[src/rtl/pulseox_pkg.sv]
// Shared constants and helpers for the pulse-oximeter sample path.
package pulseox_pkg;

  localparam int DEF_DATA_W = 22;
  localparam int DEF_NUM_CH = 2;

  // Full-FIFO policy selectors
  localparam bit DROP_NEWEST = 1'b0;
  localparam bit DROP_OLDEST = 1'b1;

  localparam int MAX_FRAME_W = 256;
  localparam int MAX_DATA_W  = 32;

  // Extract channel k (channel 0 in the LSBs) from a packed frame.
  function automatic logic [MAX_DATA_W-1:0] channel_slice(
    input logic [MAX_FRAME_W-1:0] frame,
    input int                     data_w,
    input int                     k
  );
    logic [MAX_FRAME_W-1:0] shifted;
    logic [MAX_DATA_W-1:0]  mask;
    shifted = frame >> (k * data_w);
    mask    = (MAX_DATA_W'(1) << data_w) - MAX_DATA_W'(1);
    return shifted[MAX_DATA_W-1:0] & mask;
  endfunction

endpackage

[src/rtl/frame_ram.sv]
// Simple dual-port frame store: synchronous write, asynchronous read.
module frame_ram #(
  parameter  int WIDTH = 52,
  parameter  int DEPTH = 16,
  localparam int AW    = $clog2(DEPTH)
) (
  input  logic             clk,
  input  logic             wr_en,
  input  logic [AW-1:0]    wr_addr,
  input  logic [WIDTH-1:0] wr_data,
  input  logic [AW-1:0]    rd_addr,
  output logic [WIDTH-1:0] rd_data
);

  logic [WIDTH-1:0] mem [DEPTH];

  always_ff @(posedge clk) begin
    if (wr_en) mem[wr_addr] <= wr_data;
  end

  // Combinational read gives first-word-fall-through on the head pointer.
  assign rd_data = mem[rd_addr];

endmodule

[src/rtl/sample_frame_fifo.sv]
// Multi-channel sample FIFO with sequence tagging, FWFT output port,
// selectable overflow policy and a saturating drop counter.
module sample_frame_fifo #(
  parameter  int DATA_W      = pulseox_pkg::DEF_DATA_W,
  parameter  int NUM_CH      = pulseox_pkg::DEF_NUM_CH,
  parameter  int DEPTH       = 16,
  parameter  bit DROP_OLDEST = pulseox_pkg::DROP_NEWEST,
  parameter  int SEQ_W       = 8,
  localparam int FRAME_W     = NUM_CH * DATA_W,
  localparam int PTR_W       = $clog2(DEPTH),
  localparam int LVL_W       = PTR_W + 1
) (
  input  logic               clk,
  input  logic               reset_n,
  input  logic               clear,
  input  logic               new_samples,
  input  logic [FRAME_W-1:0] samples_in,
  output logic               frame_valid,
  output logic [FRAME_W-1:0] frame_data,
  output logic [SEQ_W-1:0]   frame_seq,
  input  logic               frame_ready,
  output logic [LVL_W-1:0]   level,
  output logic               full,
  output logic               empty,
  output logic [15:0]        drop_cnt
);

  localparam bit OVERWRITE = (DROP_OLDEST == pulseox_pkg::DROP_OLDEST);

  logic [PTR_W-1:0]         wr_ptr, wr_ptr_next;
  logic [PTR_W-1:0]         rd_ptr, rd_ptr_next;
  logic [LVL_W-1:0]         level_next;
  logic [SEQ_W-1:0]         wr_seq, wr_seq_next;
  logic [15:0]              drop_next;
  logic                     wr_en, rd_en, overflow;
  logic [SEQ_W+FRAME_W-1:0] rd_word;

  assign empty       = (level == '0);
  assign full        = (level == LVL_W'(DEPTH));
  assign frame_valid = !empty;

  assign rd_en    = frame_valid && frame_ready && !clear;
  // A strobe at FULL with no simultaneous read has nowhere to go.
  assign overflow = new_samples && !clear && full && !rd_en;
  assign wr_en    = new_samples && !clear && (!overflow || OVERWRITE);

  frame_ram #(
    .WIDTH (SEQ_W + FRAME_W),
    .DEPTH (DEPTH)
  ) u_ram (
    .clk     (clk),
    .wr_en   (wr_en),
    .wr_addr (wr_ptr),
    .wr_data ({wr_seq, samples_in}),
    .rd_addr (rd_ptr),
    .rd_data (rd_word)
  );

  // RAM contents are not reset, so the head is masked while empty.
  assign frame_data = frame_valid ? rd_word[FRAME_W-1:0] : '0;
  assign frame_seq  = frame_valid ? rd_word[SEQ_W+FRAME_W-1:FRAME_W] : '0;

  always_comb begin
    wr_ptr_next = wr_ptr;
    rd_ptr_next = rd_ptr;
    level_next  = level;
    wr_seq_next = wr_seq;
    drop_next   = drop_cnt;
    if (clear) begin
      wr_ptr_next = '0;
      rd_ptr_next = '0;
      level_next  = '0;
      wr_seq_next = '0;
      drop_next   = '0;
    end else begin
      if (new_samples) wr_seq_next = wr_seq + SEQ_W'(1);
      if (wr_en)       wr_ptr_next = wr_ptr + PTR_W'(1);
      // Overwriting at FULL pushes the head forward past the oldest frame.
      if (rd_en || (wr_en && overflow)) rd_ptr_next = rd_ptr + PTR_W'(1);
      if (overflow && (drop_cnt != 16'hFFFF)) drop_next = drop_cnt + 16'd1;
      if (wr_en && !rd_en && !overflow)  level_next = level + LVL_W'(1);
      else if (rd_en && !wr_en)          level_next = level - LVL_W'(1);
    end
  end

  always_ff @(posedge clk or negedge reset_n) begin
    if (!reset_n) begin
      wr_ptr   <= '0;
      rd_ptr   <= '0;
      level    <= '0;
      wr_seq   <= '0;
      drop_cnt <= '0;
    end else begin
      wr_ptr   <= wr_ptr_next;
      rd_ptr   <= rd_ptr_next;
      level    <= level_next;
      wr_seq   <= wr_seq_next;
      drop_cnt <= drop_next;
    end
  end

endmodule

[config.mk]
export PLATFORM = asap7
export DESIGN_NAME = sample_frame_fifo
export DESIGN_NICKNAME = d
export VERILOG_FILES = /design/src/rtl/pulseox_pkg.sv /design/src/rtl/frame_ram.sv /design/src/rtl/sample_frame_fifo.sv
export SDC_FILE = /design/constraint.sdc
export NUM_CORES = 1
export LEC_CHECK = 0
export BUFFER_PORTS_ARGS = -buffer_cell BUFx4_ASAP7_75t_R
export CORE_ASPECT_RATIO = 1.75
export CORE_UTILIZATION = 25
export CORNER = TC
export CTS_CLUSTER_DIAMETER = 5
export CTS_CLUSTER_SIZE = 12
export DETAILED_ROUTE_END_ITERATION = 7
export GPL_TIMING_DRIVEN = 0
export PLACE_DENSITY = 0.48
export SKIP_CTS_REPAIR_TIMING = 1
export SYNTH_ARGS = -nofsm -noshare
export SYNTH_HDL_FRONTEND = slang
export SYNTH_SLANG_ARGS = --single-unit
[constraint.sdc]
# times in ps, capacitances in fF
create_clock -name clk -period 990 [get_ports clk]
set_clock_uncertainty 20 [all_clocks]
set_input_delay 49.5 -clock clk [delete_from_list [all_inputs] [get_ports clk]]
set_output_delay 49.5 -clock clk [all_outputs]
set_load 1 [all_outputs]
## Word-level counts from Yosys, hierarchy flattened

Memories as Yosys holds them, arrays and structs flattened.
Cells that the tools add are included.
W data, S select, Z words.

| operators by class | value |
|---|---|
| $add $sub $neg | 6 |
| multipliers | 0 |
| divide/modulo/power cells | 0 |
| order comparisons | 0 |
| equality and inequality tests | 2 |
| shift-type cells | 0 |
| mux-type cells | 15 |
| bitwise operators | 0 |
| reductions and logical operators | 23 |

Operators with widths:

| kind | number |
|---|---|
| $mux W44 | 1 |
| $mux W16 | 2 |
| $mux W8 | 3 |
| $add A16 B1 Y16 const B | 1 |
| $mux W4 | 4 |
| $ne A16 B16 Y1 const B | 1 |
| $mux W5 | 3 |
| $logic_and A1 B1 Y1 | 11 |
| $add A4 B1 Y4 const B | 2 |
| $add A8 B1 Y8 const B | 1 |
| $reduce_bool A2 Y1 | 4 |
| $add A5 B1 Y5 const B | 1 |
| $eq A5 B5 Y1 const B | 1 |
| $logic_not A1 Y1 | 5 |
| $logic_not A5 Y1 | 1 |
| $sub A5 B1 Y5 const B | 1 |
| $reduce_bool A3 Y1 | 1 |
| $mux W1 | 2 |
| $logic_or A1 B1 Y1 | 1 |

| storage, ports and cells | value |
|---|---|
| register bits after elaboration | 37 |
| latch bits | 0 |
| bits in writable memories | 832 |
| bits in read-only memories | 0 |
| input bits | 49 |
| output and inout bits | 76 |
| word-level logic and storage cells | 52 |
| memories | 1 |

Memories:

| name | depth | bits a word | rd ports | clocked after Yosys merged registers in | wr ports | line | source |
|---|---|---|---|---|---|---|---|
| u_ram.mem | 16 | 52 | 1 | 0 | 1 | frame_ram.sv:15 | `logic [WIDTH-1:0] mem [DEPTH];` |

## Depth between registers and ports, before layout

Gate-level depths: netlist of run 1.

| logic depth | value |
|---|---|
| word-level depth | 13 |
| mapped depth | 11 |
| gate-level depth less buffers | 10 |

## Modules after synthesis

Synthesis of run 1 repeated with hierarchy kept, for this count alone.

| unflattened totals | value |
|---|---|
| cell total of the unflattened synthesis | 4610 |
| area total of the unflattened synthesis | 585.824 sq um |

Modules (own cells, without submodules):

| module | instances | cells each | area each (sq um) | seq. area each (sq um) |
|---|---|---|---|---|
| frame_ram | 1 | 4327 | 548.908 | 242.611 |
| sample_frame_fifo | 1 | 283 | 36.917 | 14.026 |

## Worst setup path before layout of run 1

No wires, ideal clock.

| timing | value |
|---|---|
| path kind | register -> register |
| from | register level[0] |
| to | register level[3] |
| library setup time | 27.8 ps |
| arrival time | 367.6 ps |
| setup slack | 574.6 ps |
| stages on the path, launching flop included | 11 |
| buffers on the path | 0 |
| period minus slack after synthesis | 415.4 ps |
| cells stage by stage | DFFASRHQNx1 -> AND4x2 -> NAND2x1 -> NAND2x1 -> INVx1 -> FAx1 -> FAx1 -> INVx1 -> AND3x1 -> NOR2x1 -> OAI22x1 |

| on the way | value |
|---|---|
| longest elaborated chain between the ends | 12 |
| elaborated cells between the ends (all ways) | 20 |

Ends and longest elaborated chain:

| item | line | source |
|---|---|---|
| from (decl) | sample_frame_fifo.sv:22 | `output logic [LVL_W-1:0] level,` |
| from (signal assigned) | sample_frame_fifo.sv:96 | `level <= level_next;` |
| $logic_not A5 Y1 | sample_frame_fifo.sv:38 | `assign empty = (level == '0);` |
| $logic_not A1 Y1 | sample_frame_fifo.sv:40 | `assign frame_valid = !empty;` |
| $logic_and A1 B1 Y1 (2 in a row) | sample_frame_fifo.sv:42 | `assign rd_en = frame_valid && frame_ready && !clear;` |
| $logic_not A1 Y1 | sample_frame_fifo.sv:44, sample_frame_fifo.sv:81 |  |
| $logic_and A1 B1 Y1 | sample_frame_fifo.sv:44 | `assign overflow = new_samples && !clear && full && !rd_en;` |
| $logic_not A1 Y1 | sample_frame_fifo.sv:45, sample_frame_fifo.sv:81 |  |
| $logic_and A1 B1 Y1 | sample_frame_fifo.sv:45 | `assign wr_en = new_samples && !clear && (!overflow \|\| OVERWRITE);` |
| $logic_and A1 B1 Y1 (2 in a row) | sample_frame_fifo.sv:81 | `if (wr_en && !rd_en && !overflow) level_next = level + LVL_W'(1);` |
| $mux W5 | sample_frame_fifo.sv:81 |  |
| $mux W5 | sample_frame_fifo.sv:69 | `if (clear) begin` |

Parallel ways exist; a longest one is shown, timed or not. The select of a mux whose other input is x is not followed.
A chain may end at the register's enable or synchronous reset.

## Worst setup path in the final report of run 1

| timing | value |
|---|---|
| from | register rd_ptr[1] |
| to | output frame_data[35] |

| on the way | value |
|---|---|
| longest elaborated chain between the ends | 2 |

Ends and longest elaborated chain:

| item | line | source |
|---|---|---|
| from (decl) | sample_frame_fifo.sv:31 | `logic [PTR_W-1:0] rd_ptr, rd_ptr_next;` |
| from (signal assigned) | sample_frame_fifo.sv:95 | `rd_ptr <= rd_ptr_next;` |
| $mem_v2 Z16 W52 | - |  |
| $mux W44 | sample_frame_fifo.sv:60 | `assign frame_data = frame_valid ? rd_word[FRAME_W-1:0] : '0;` |
| to (decl) | sample_frame_fifo.sv:19 | `output logic [FRAME_W-1:0] frame_data,` |

No other way between the ends.

==> impl_metrics.py, run 1 <==
metrics = {
    "status": {
        "status": "completed",
    },
    "pwr": {
        "switching_share_pct": 26.9,
        "p_comb_share_pct": 24.9,
        "ir_worst_vdd_mv": 2.92,
        "p_per_area_mw_per_mm2": 6220,
        "power_frac_seq_pct": 31.9,
        "p_int_mw": 3.17,
        "clkPwrFrac_pct": 43.1,
        "total_power_mw": 4.33,
        "p_switching_mw": 1.16,
        "p_leak_nw": 702,
    },
    "final_layout": {
        "num_antenna_cells": 0,
        "syn_to_final_growth_pct": 17.6,
        "fin_util_pct": 29.5,
        "layout.nets": 5147,
        "fin_area_sq_um": 696,
        "layout_commonest_cell": "DFFHQNx1",
        "final_cell_mix": "DFFHQNx1 (832), NAND2x1 (688), AO21x1 (548)",
        "drive_above_1_share_pct": 37.5,
    },
    "die": {
        "die_h_microns": 66.4,
        "io_pins": 125,
        "initial_core_util_pct": 25.1,
        "die-width_microns": 38.8,
        "fp.coreArea_sq_mm": 0.00236,
        "dieArea_sq_mm": 0.00258,
        "fp-row-count": 238,
    },
    "timing": {
        "relSlewSlack_pct": 29.2,
        "tns_ps": 0,
        "period_needed_ps": 596,
        "period_share_pct": 60.2,
        "setup_violations": 0,
        "fmax_mhz": 1680,
        "maxSlewViolCount": 0,
        "rsz0062_at_grt": "false",
        "worst_slew_pin_slew_ps": 227,
        "timing.final.hold_violations": 0,
    },
    "flow_run": {
        "drv_cap": 0,
    },
    "detailed_routing": {
        "dr_wl_m4_microns": 1630,
        "wl_m3_microns": 13400,
        "ant_nets": 0,
        "wl_m2_microns": 8250,
        "vias_per_cell": 8.15,
        "wire_per_inst_microns": 4.19,
        "drt_iter0_drc": 923,
        "drc": 0,
        "firstDrtPassIters": 4,
        "drt_wl_total_microns": 24200,
        "num_vias": 47000,
    },
    "clock_tree": {
        "tritoncts": "done",
        "cts_buffers": 104,
        "clk_latency_ps": 110,
        "cts.clk_slew.worst_paths_ps": 13,
        "htree_num_levels": 3,
        "cts-root-buf": "BUFx16f",
        "cts_sinks": 869,
        "cts_buffer_depth": 3,
    },
    "synthesis": {
        "post_synth_and_or_nand_nor_area_fraction_pct": 23.5,
        "seq_area_frac_synth_pct": 43.3,
        "ys_async_sr_fraction_pct": 4.26,
        "ys_warn_count": 1,
        "synth-adder-area-share_pct": 0.0689,
        "synth_compound_area_share_pct": 24.1,
        "synth_xor_xnor_area_share_pct": 0.244,
        "ys_types": 38,
        "syn_inst": 4696,
        "synth-seq-cells": 869,
        "synth_comb_area_leader": "compound AO/OA/AOI/OAI gates",
        "syn_avg_cell_area_sq_um": 0.126,
        "netlist_area_sq_um": 592,
        "synth-main-ff-cell": "DFFHQNx1",
    },
    "placed_design": {
        "place_area_sq_um": 624,
        "io_buffers": 123,
        "place.gp.congestion": 0.622,
        "dp_hpwl_microns": 17300,
    },
    "setup_path": {
        "endpoint_kind": "output port",
        "critPathArrivalTime_ps": 526,
        "cp.required_ps": 921,
        "start_kind": "flip-flop",
        "r2r_start": "level[0]",
        "reg2reg_to": "u_ram.mem[0][38]",
        "ff2ff_path_depth": 8,
        "cp-endpoint": "frame_data[35]",
        "crit_type": "flip-flop to output port",
        "cp-startpoint": "rd_ptr[1]",
        "crit_fanout": 10,
        "r2r_slack_ps": 527,
    },
    "global_route": {
        "grt.overflow.total": 0,
        "grt_pass1_wl_microns": 31200,
        "grt_util_all_layers_pct": 10.7,
        "grt_start_max_net_pins": 38,
        "grt_pass1_vias": 39100,
    },
    "worst_hold_path": {
        "holdCritPathClass": "input port to flip-flop",
    },
}
-- power groups by stage --
| stage | sequential (mW) | clock [mW] | combinational, mW |
|---|---|---|---|
| after floorplan | 1.40 | 0 | 0.744 |
| after global placement | 1.41 | 0 | 1.06 |
| after detailed placement | 1.41 | 0 | 1.06 |
| after CTS | 1.38 | 1.87 | 1.06 |
| after global routing | 1.39 | 1.91 | 1.12 |
| final | 1.38 | 1.87 | 1.08 |
-- how the worst min path moves through the flow --
stage	cells after the start	to	slack (ps)	from
floorplan	0	drop_cnt[0]	8	reset_n
global placement	1	u_ram.mem[10][45]	31	u_ram.mem[10][45]
detailed placement	1	u_ram.mem[10][45]	33	u_ram.mem[10][45]
CTS	1	drop_cnt[9]	-87	reset_n
global route	4	u_ram.mem[2][38]	-0.4	samples_in[38]
finish	4	u_ram.mem[6][38]	1	samples_in[38]
-- cells in the mapped netlist (all sizes together), types with 5 or more instances --
library cell | count | area share [%]
BUF | 422 | 5.5
OR5 | 10 | 0.20
DFFHQN | 832 | 41
OAI21 | 26 | 0.51
XNOR2 | 7 | 0.19
OR4 | 17 | 0.29
OA211 | 404 | 8.0
AO32 | 21 | 0.41
AND3 | 19 | 0.28
AND5 | 11 | 0.39
AO33 | 33 | 0.81
AND2 | 315 | 4.7
OR2 | 6 | 0.089
OAI22 | 5 | 0.12
OR3 | 207 | 3.1
AND4 | 6 | 0.11
NOR2 | 280 | 4.1
AO21 | 548 | 8.1
NAND2 | 690 | 10
OA21 | 299 | 5.2
DFFASRHQN | 37 | 2.4
INV | 445 | 3.3
AOI21 | 44 | 0.87
-- logic make-up after synthesis --
kind of cell | after synthesis
xor+xnor | 9
simple gates | 1563
compound gates | 1385
other cells | 1
fa+ha+maj | 2
flops | 869
buf+inv | 867
-- critical path: stages, from the launching register on --
cell and delay (ps):
DFFASRHQNx1 68, INVx1 60, BUFx2 60, BUFx2 54, OA211x2 61, OR3x1 31, AO33x2 42, BUFx4 28
-- metrics by stage --
step / cells / hold slack [ps] / worst slack, ps
4_1_cts: 5636 / -87.3 / 377
5_1_grt: 5771 / -0.366 / 378
6_report: 5771 / 1.04 / 394
2_1_floorplan: 4732 / 8.34 / 575
3_5_place_dp: 5451 / 33.3 / 515
3_3_place_gp: 5451 / 31.3 / 508
-- final cells by class --
class | count | area [sq um]
buffer | 422 | 32.7
clock buffer | 161 | 58.8
clock inverter | 24 | 3.94
fill | 10800 | 1660
inverter | 445 | 19.5
multi-input combinational | 2959 | 283
sequential | 869 | 257
tap | 596 | 17.4
tie | 37 | 1.62
timing repair buffer | 258 | 22.4
-- sequential cells by signal (all words and copies together) (netlist names) --
register / cells
wr_ptr: 4
level: 5
u_ram.mem: 832
wr_seq: 8
rd_ptr: 4
drop_cnt: 16
-- routing by layer --
layer	global-route usage (%)	up-vias	part of all wire, %
M7	0	-	0
M6	0	2	0
M5	2.81	4	3.6
M4	2.03	438	6.7
M3	25.6	2818	56
M2	20.9	27400	34
M1	-	16300	-
Note: power is estimated with default switching activity, not from simulation.
==> run 2, diff against run 1 <==
==> constraint.sdc (replaced) <==
# times in ps, capacitances in fF
create_clock -name clk -period 620 [get_ports clk]
set_clock_uncertainty 20 [all_clocks]
set_input_delay 31 -clock clk [delete_from_list [all_inputs] [get_ports clk]]
set_output_delay 31 -clock clk [all_outputs]
set_load 1 [all_outputs]
==> run 2 against run 1 <==
Net effect: the flow now finishes with violations (hold timing); sequential share of layout area is 0.22 points lower; clock power grew 59%; combinational power is 60% higher; utilization up 0.18 points; setup slack worse by 350 ps.
==> impl_metrics.py, run 2 (synthesized netlist as in run 1, its figures left out) <==
metrics = {
    "status": {
        "status": "finished, violations left",
        "violations": "hold timing",
    },
    "final_layout": {
        "fillCellCount": 10800,
        "layout.nets": 5205,
        "multi_input_area_sq_um": 283,
        "ff_latch_area_sq_um": 257,
        "num_antenna_cells": 0,
        "regMostFlops": "u_ram.mem",
        "final_cell_mix": "DFFHQNx1 (832), NAND2x1 (688), BUFx2 (563)",
        "biggestRegsByFlops": "u_ram.mem: 832 flops, drop_cnt: 16 flops, wr_seq: 8 flops",
        "syn_to_final_growth_pct": 18.3,
        "fin_util_pct": 29.7,
        "largest_reg_flops": 832,
        "drive_above_1_share_pct": 38.2,
        "layout_commonest_cell": "DFFHQNx1",
    },
    "detailed_routing": {
        "num_vias": 47200,
        "wl_m3_microns": 13400,
        "vias_per_cell": 8.11,
        "dr_wl_m4_microns": 1610,
        "drc": 0,
        "drt_iter0_drc": 946,
        "wire_per_inst_microns": 4.14,
        "drt_wl_total_microns": 24100,
        "ant_nets": 0,
        "firstDrtPassIters": 4,
        "wl_m2_microns": 8260,
    },
    "clock_tree": {
        "cts.clk_slew.worst_paths_ps": 12,
        "tritoncts": "done",
        "htree_num_levels": 3,
        "clk_latency_ps": 110,
        "cts-root-buf": "BUFx16f",
        "cts_sinks": 869,
        "cts_buffer_depth": 3,
        "cts_buffers": 104,
    },
    "die": {
        "dieArea_sq_mm": 0.00258,
        "die_h_microns": 66.4,
        "io_pins": 125,
        "fp-row-count": 238,
        "die-width_microns": 38.8,
        "fp.coreArea_sq_mm": 0.00236,
        "initial_core_util_pct": 25.1,
    },
    "placed_design": {
        "place_ws_ps": 164,
        "io_buffers": 123,
        "place.gp.congestion": 0.622,
        "dp_hpwl_microns": 17300,
    },
    "setup_path": {
        "cp.required_ps": 569,
        "start_kind": "flip-flop",
        "cp-startpoint": "rd_ptr[1]",
        "ff2ff_path_depth": 8,
        "critPathArrivalTime_ps": 526,
        "r2r_start": "level[0]",
        "crit_fanout": 10,
        "crit_type": "flip-flop to output port",
        "reg2reg_to": "u_ram.mem[0][38]",
        "r2r_slack_ps": 157,
        "endpoint_kind": "output port",
    },
    "pwr": {
        "p_per_area_mw_per_mm2": 9880,
        "p_leak_nw": 708,
        "total_power_mw": 6.92,
        "ir_worst_vdd_mv": 4.65,
    },
    "global_route": {
        "grt_pass1_wl_microns": 31200,
        "grt.overflow.total": 0,
        "grt_start_max_net_pins": 38,
        "grt_pass1_vias": 39100,
        "grt_util_all_layers_pct": 10.7,
    },
    "timing": {
        "timing.final.hold_violations": 1,
        "relSlewSlack_pct": 28.4,
        "period_share_pct": 93.1,
        "setup_violations": 0,
        "layout_setup_ws_ps": 42.6,
        "tns_ps": 0,
        "fmax_mhz": 1730,
        "maxSlewViolCount": 0,
        "worst_slew_pin_slew_ps": 229,
        "period_needed_ps": 577,
        "fin_hold_ws_ps": -0.546,
        "rsz0062_at_grt": "false",
    },
    "flow_run": {
        "drv_cap": 0,
    },
    "worst_hold_path": {
        "holdCritPathClass": "input port to async pin",
    },
}
==> run 2: cell types whose count changed in the layout (fill, tap and decap cells not counted) <==
cell and change:
BUFx2 +58
==> run 2: critical path, stage by stage, from the launching register on <==
cell         delay (ps)
DFFASRHQNx1          68
INVx1                59
BUFx2                59
BUFx2                54
OA211x2              61
OR3x1                31
AO33x2               42
BUFx4                28
==> run 2: through the flow <==
stage                     instances  area, sq um
after global placement         5451          624
after CTS                      5636          687
after global routing           5829          701
after floorplan                4732          594
final                          5829          701
after detailed placement       5451          624
==> run 2: report_power, final <==
group / leakage [nW] / internal [mW] / total, mW / switching [mW]
combinational: 421 / 0.864 / 1.73 / 0.864
sequential: 188 / 2.06 / 2.21 / 0.155
clock: 98.5 / 2.14 / 2.98 / 0.840
total: 708 / 5.06 / 6.92 / 1.86
==> run 2: routing by layer <==
metal  global-route usage (%)  vias up  part of all wire, %
M1                          -    16500                    -
M2                       20.9    27500                   34
M3                       25.6     2815                   56
M4                       2.03      443                  6.7
M5                       2.81        6                  3.6
M6                          0        2               0.0041
M7                          0        -               0.0041
==> run 2: how the worst max path moves through the flow <==
stage                     slack (ps)              to
after floorplan                  205        level[3]
after global placement           157  frame_data[35]
after detailed placement         164  frame_data[30]
after CTS                         26  frame_data[30]
after global routing              26  frame_data[35]
final                             43  frame_data[35]
==> run 2: area by class of cell <==
class | instances | share of cell area, %
multi-input combinational | 2959 | 40.5
sequential | 869 | 36.6
clock buffer | 161 | 8.40
buffer | 422 | 4.67
timing repair buffer | 316 | 3.80
inverter | 445 | 2.78
tap | 596 | 2.48
clock inverter | 24 | 0.562
tie | 37 | 0.231
==> run 3, diff against run 2 <==
--- a/config.mk
+++ b/config.mk
@@ -5,13 +5,13 @@
 export SDC_FILE = /design/constraint.sdc
 export NUM_CORES = 1
 export LEC_CHECK = 0
-export BUFFER_PORTS_ARGS = -buffer_cell BUFx4_ASAP7_75t_R
 export CORE_ASPECT_RATIO = 1.75
 export CORE_UTILIZATION = 25
 export CORNER = TC
 export CTS_CLUSTER_DIAMETER = 5
 export CTS_CLUSTER_SIZE = 12
 export DETAILED_ROUTE_END_ITERATION = 7
+export DONT_BUFFER_PORTS = 1
 export GPL_TIMING_DRIVEN = 0
 export PLACE_DENSITY = 0.48
 export SKIP_CTS_REPAIR_TIMING = 1
==> run 3 against run 2 <==
Net effect: the run now ends clean; combinational power fell by 7%; via count rose by 0.87%; global-route usage barely moved; fmax rose by 3.2%; non-clock buffer count rose by 14; die area did not move; largest cell class unchanged.
==> impl_metrics.py, run 3 (synthesized netlist as in run 1, its figures left out) <==
metrics = {
    "die": {
        "io_pins": 125,
        "fp-row-count": 238,
        "die-width_microns": 38.8,
        "fp.coreArea_sq_mm": 0.00236,
        "initial_core_util_pct": 25.1,
        "die_h_microns": 66.4,
        "dieArea_sq_mm": 0.00258,
    },
    "timing": {
        "tns_ps": 0,
        "rsz0062_at_grt": "false",
        "setup_violations": 0,
        "maxSlewViolCount": 0,
        "fmax_mhz": 1790,
        "timing.final.hold_violations": 0,
        "relSlewSlack_pct": 27.7,
        "fin_hold_ws_ps": 4.95,
        "worst_slew_pin_slew_ps": 232,
        "period_share_pct": 90.3,
        "period_needed_ps": 560,
        "layout_setup_ws_ps": 60.3,
    },
    "setup_path": {
        "max_stage_delay_ps": 69,
        "path_buf_inv": 3,
        "crit_type": "flip-flop to output port",
        "cp.required_ps": 569,
        "crit_chain": "INVx1, BUFx2, BUFx2, OA211x2, OR3x1, AO33x2",
        "cp_top_family": "buffers and inverters",
        "endpoint_kind": "output port",
        "start_kind": "flip-flop",
        "crit_fanout": 10,
        "path_common_cell": "BUFx2",
        "cp-startpoint": "rd_ptr[1]",
        "r2r_start": "level[0]",
        "cpMaxStageDelayCell": "DFFASRHQNx1",
        "critPathArrivalTime_ps": 509,
    },
    "clock_tree": {
        "tritoncts": "done",
        "cts_buffers": 105,
        "htree_num_levels": 3,
        "cts_sinks": 869,
        "cts-root-buf": "BUFx16f",
        "cts.clk_slew.worst_paths_ps": 14,
        "clk_latency_ps": 110,
        "cts_buffer_depth": 3,
    },
    "status": {
        "status": "completed",
    },
    "worst_hold_path": {
        "holdCritPathClass": "input port to flip-flop",
        "worstHoldStart": "samples_in[15]",
    },
    "global_route": {
        "grt_util_all_layers_pct": 10.8,
        "grt_pass1_vias": 38500,
        "grt_pass1_wl_microns": 31200,
        "grt_start_max_net_pins": 38,
        "grt.overflow.total": 0,
    },
    "final_layout": {
        "biggestRegsByFlops": "u_ram.mem: 832 flops, drop_cnt: 16 flops, wr_seq: 8 flops",
        "final_cells": 5846,
        "layout.nets": 5220,
        "layout_commonest_cell": "DFFHQNx1",
        "num_antenna_cells": 0,
        "final_cell_mix": "DFFHQNx1 (832), BUFx2 (700), NAND2x1 (688)",
        "syn_to_final_growth_pct": 17.2,
        "drive_above_1_share_pct": 38.4,
        "regMostFlops": "u_ram.mem",
        "largest_reg_flops": 832,
    },
    "flow_run": {
        "drv_cap": 0,
    },
    "detailed_routing": {
        "wire_per_inst_microns": 4.16,
        "num_vias": 47700,
        "drt_wl_total_microns": 24300,
        "drc": 0,
        "vias_per_cell": 8.15,
        "firstDrtPassIters": 4,
        "drt_iter0_drc": 1045,
        "ant_nets": 0,
    },
    "placed_design": {
        "place.gp.congestion": 0.617,
        "dp.cells": 5328,
        "place_ws_ps": 164,
        "io_buffers": 0,
        "dp_hpwl_microns": 17200,
    },
    "pwr": {
        "p_leak_nw": 697,
        "p_per_area_mw_per_mm2": 9520,
        "total_power_mw": 6.61,
        "ir_worst_vdd_mv": 3.77,
    },
}
## run 3: cell count changes in the layout (fill, tap and decap cells not counted), moves of 2 or more
cell        change
INVx5           +2
INVx3           +5
BUFx10          -6
BUFx4         -123
BUFx2         +137
INVx6           +5
CKINVDCx16      -2
CKINVDCx12      +4
BUFx24         -13
BUFx4f          +8
## run 3: path summary, 6_finish.rpt
| kind | slack [ps] | endpoint | depth (start not counted) |
|---|---|---|---|
| min in group asynchronous | 11 | drop_cnt[9] | 6 |
| worst min-delay path | 5 | u_ram.mem[0][15] | 6 |
| max in group asynchronous | 498 | wr_ptr[2] | 6 |
| worst min register to register | 32 | u_ram.mem[10][45] | 1 |
| worst max register to register | 145 | u_ram.mem[0][31] | 8 |
| worst max-delay path | 60 | frame_data[36] | 6 |
## run 3: final cells by class
class | instances | area (sq um)
multi-input combinational | 2959 | 283
fill | 10800 | 1670
tie | 37 | 1.62
sequential | 869 | 257
tap | 596 | 17.4
clock buffer | 150 | 52.9
clock inverter | 38 | 6.14
inverter | 445 | 19.5
buffer | 422 | 32.7
timing repair buffer | 330 | 24.1
## run 3: power breakdown
group	switching, mW	internal, mW	total (mW)	leakage (nW)
clock network	0.856	1.93	2.79	90.5
registers	0.155	2.06	2.21	188
logic	0.848	0.761	1.61	418
total	1.86	4.75	6.61	697
## run 3: through the flow
stage	instance area (sq um)	util [%]
finish	694	29.4
CTS	670	28.4
global route	694	29.4
floorplan	594	-
detailed placement	611	25.9
global placement	611	25.9
## run 3: routing by layer
layer	track usage (%)	wire length [microns]
M7	0.0320	8
M6	0.00950	2
M5	2.68	830
M4	2.88	1820
M3	26.0	13700
M2	19.9	7990
## run 3: tightest hold or removal path: cells and delay by family
| family | cells | cell delay (ps) |
|---|---|---|
| buffers and inverters | 5 | 94 |
| AO/OA/AOI/OAI | 1 | 24 |
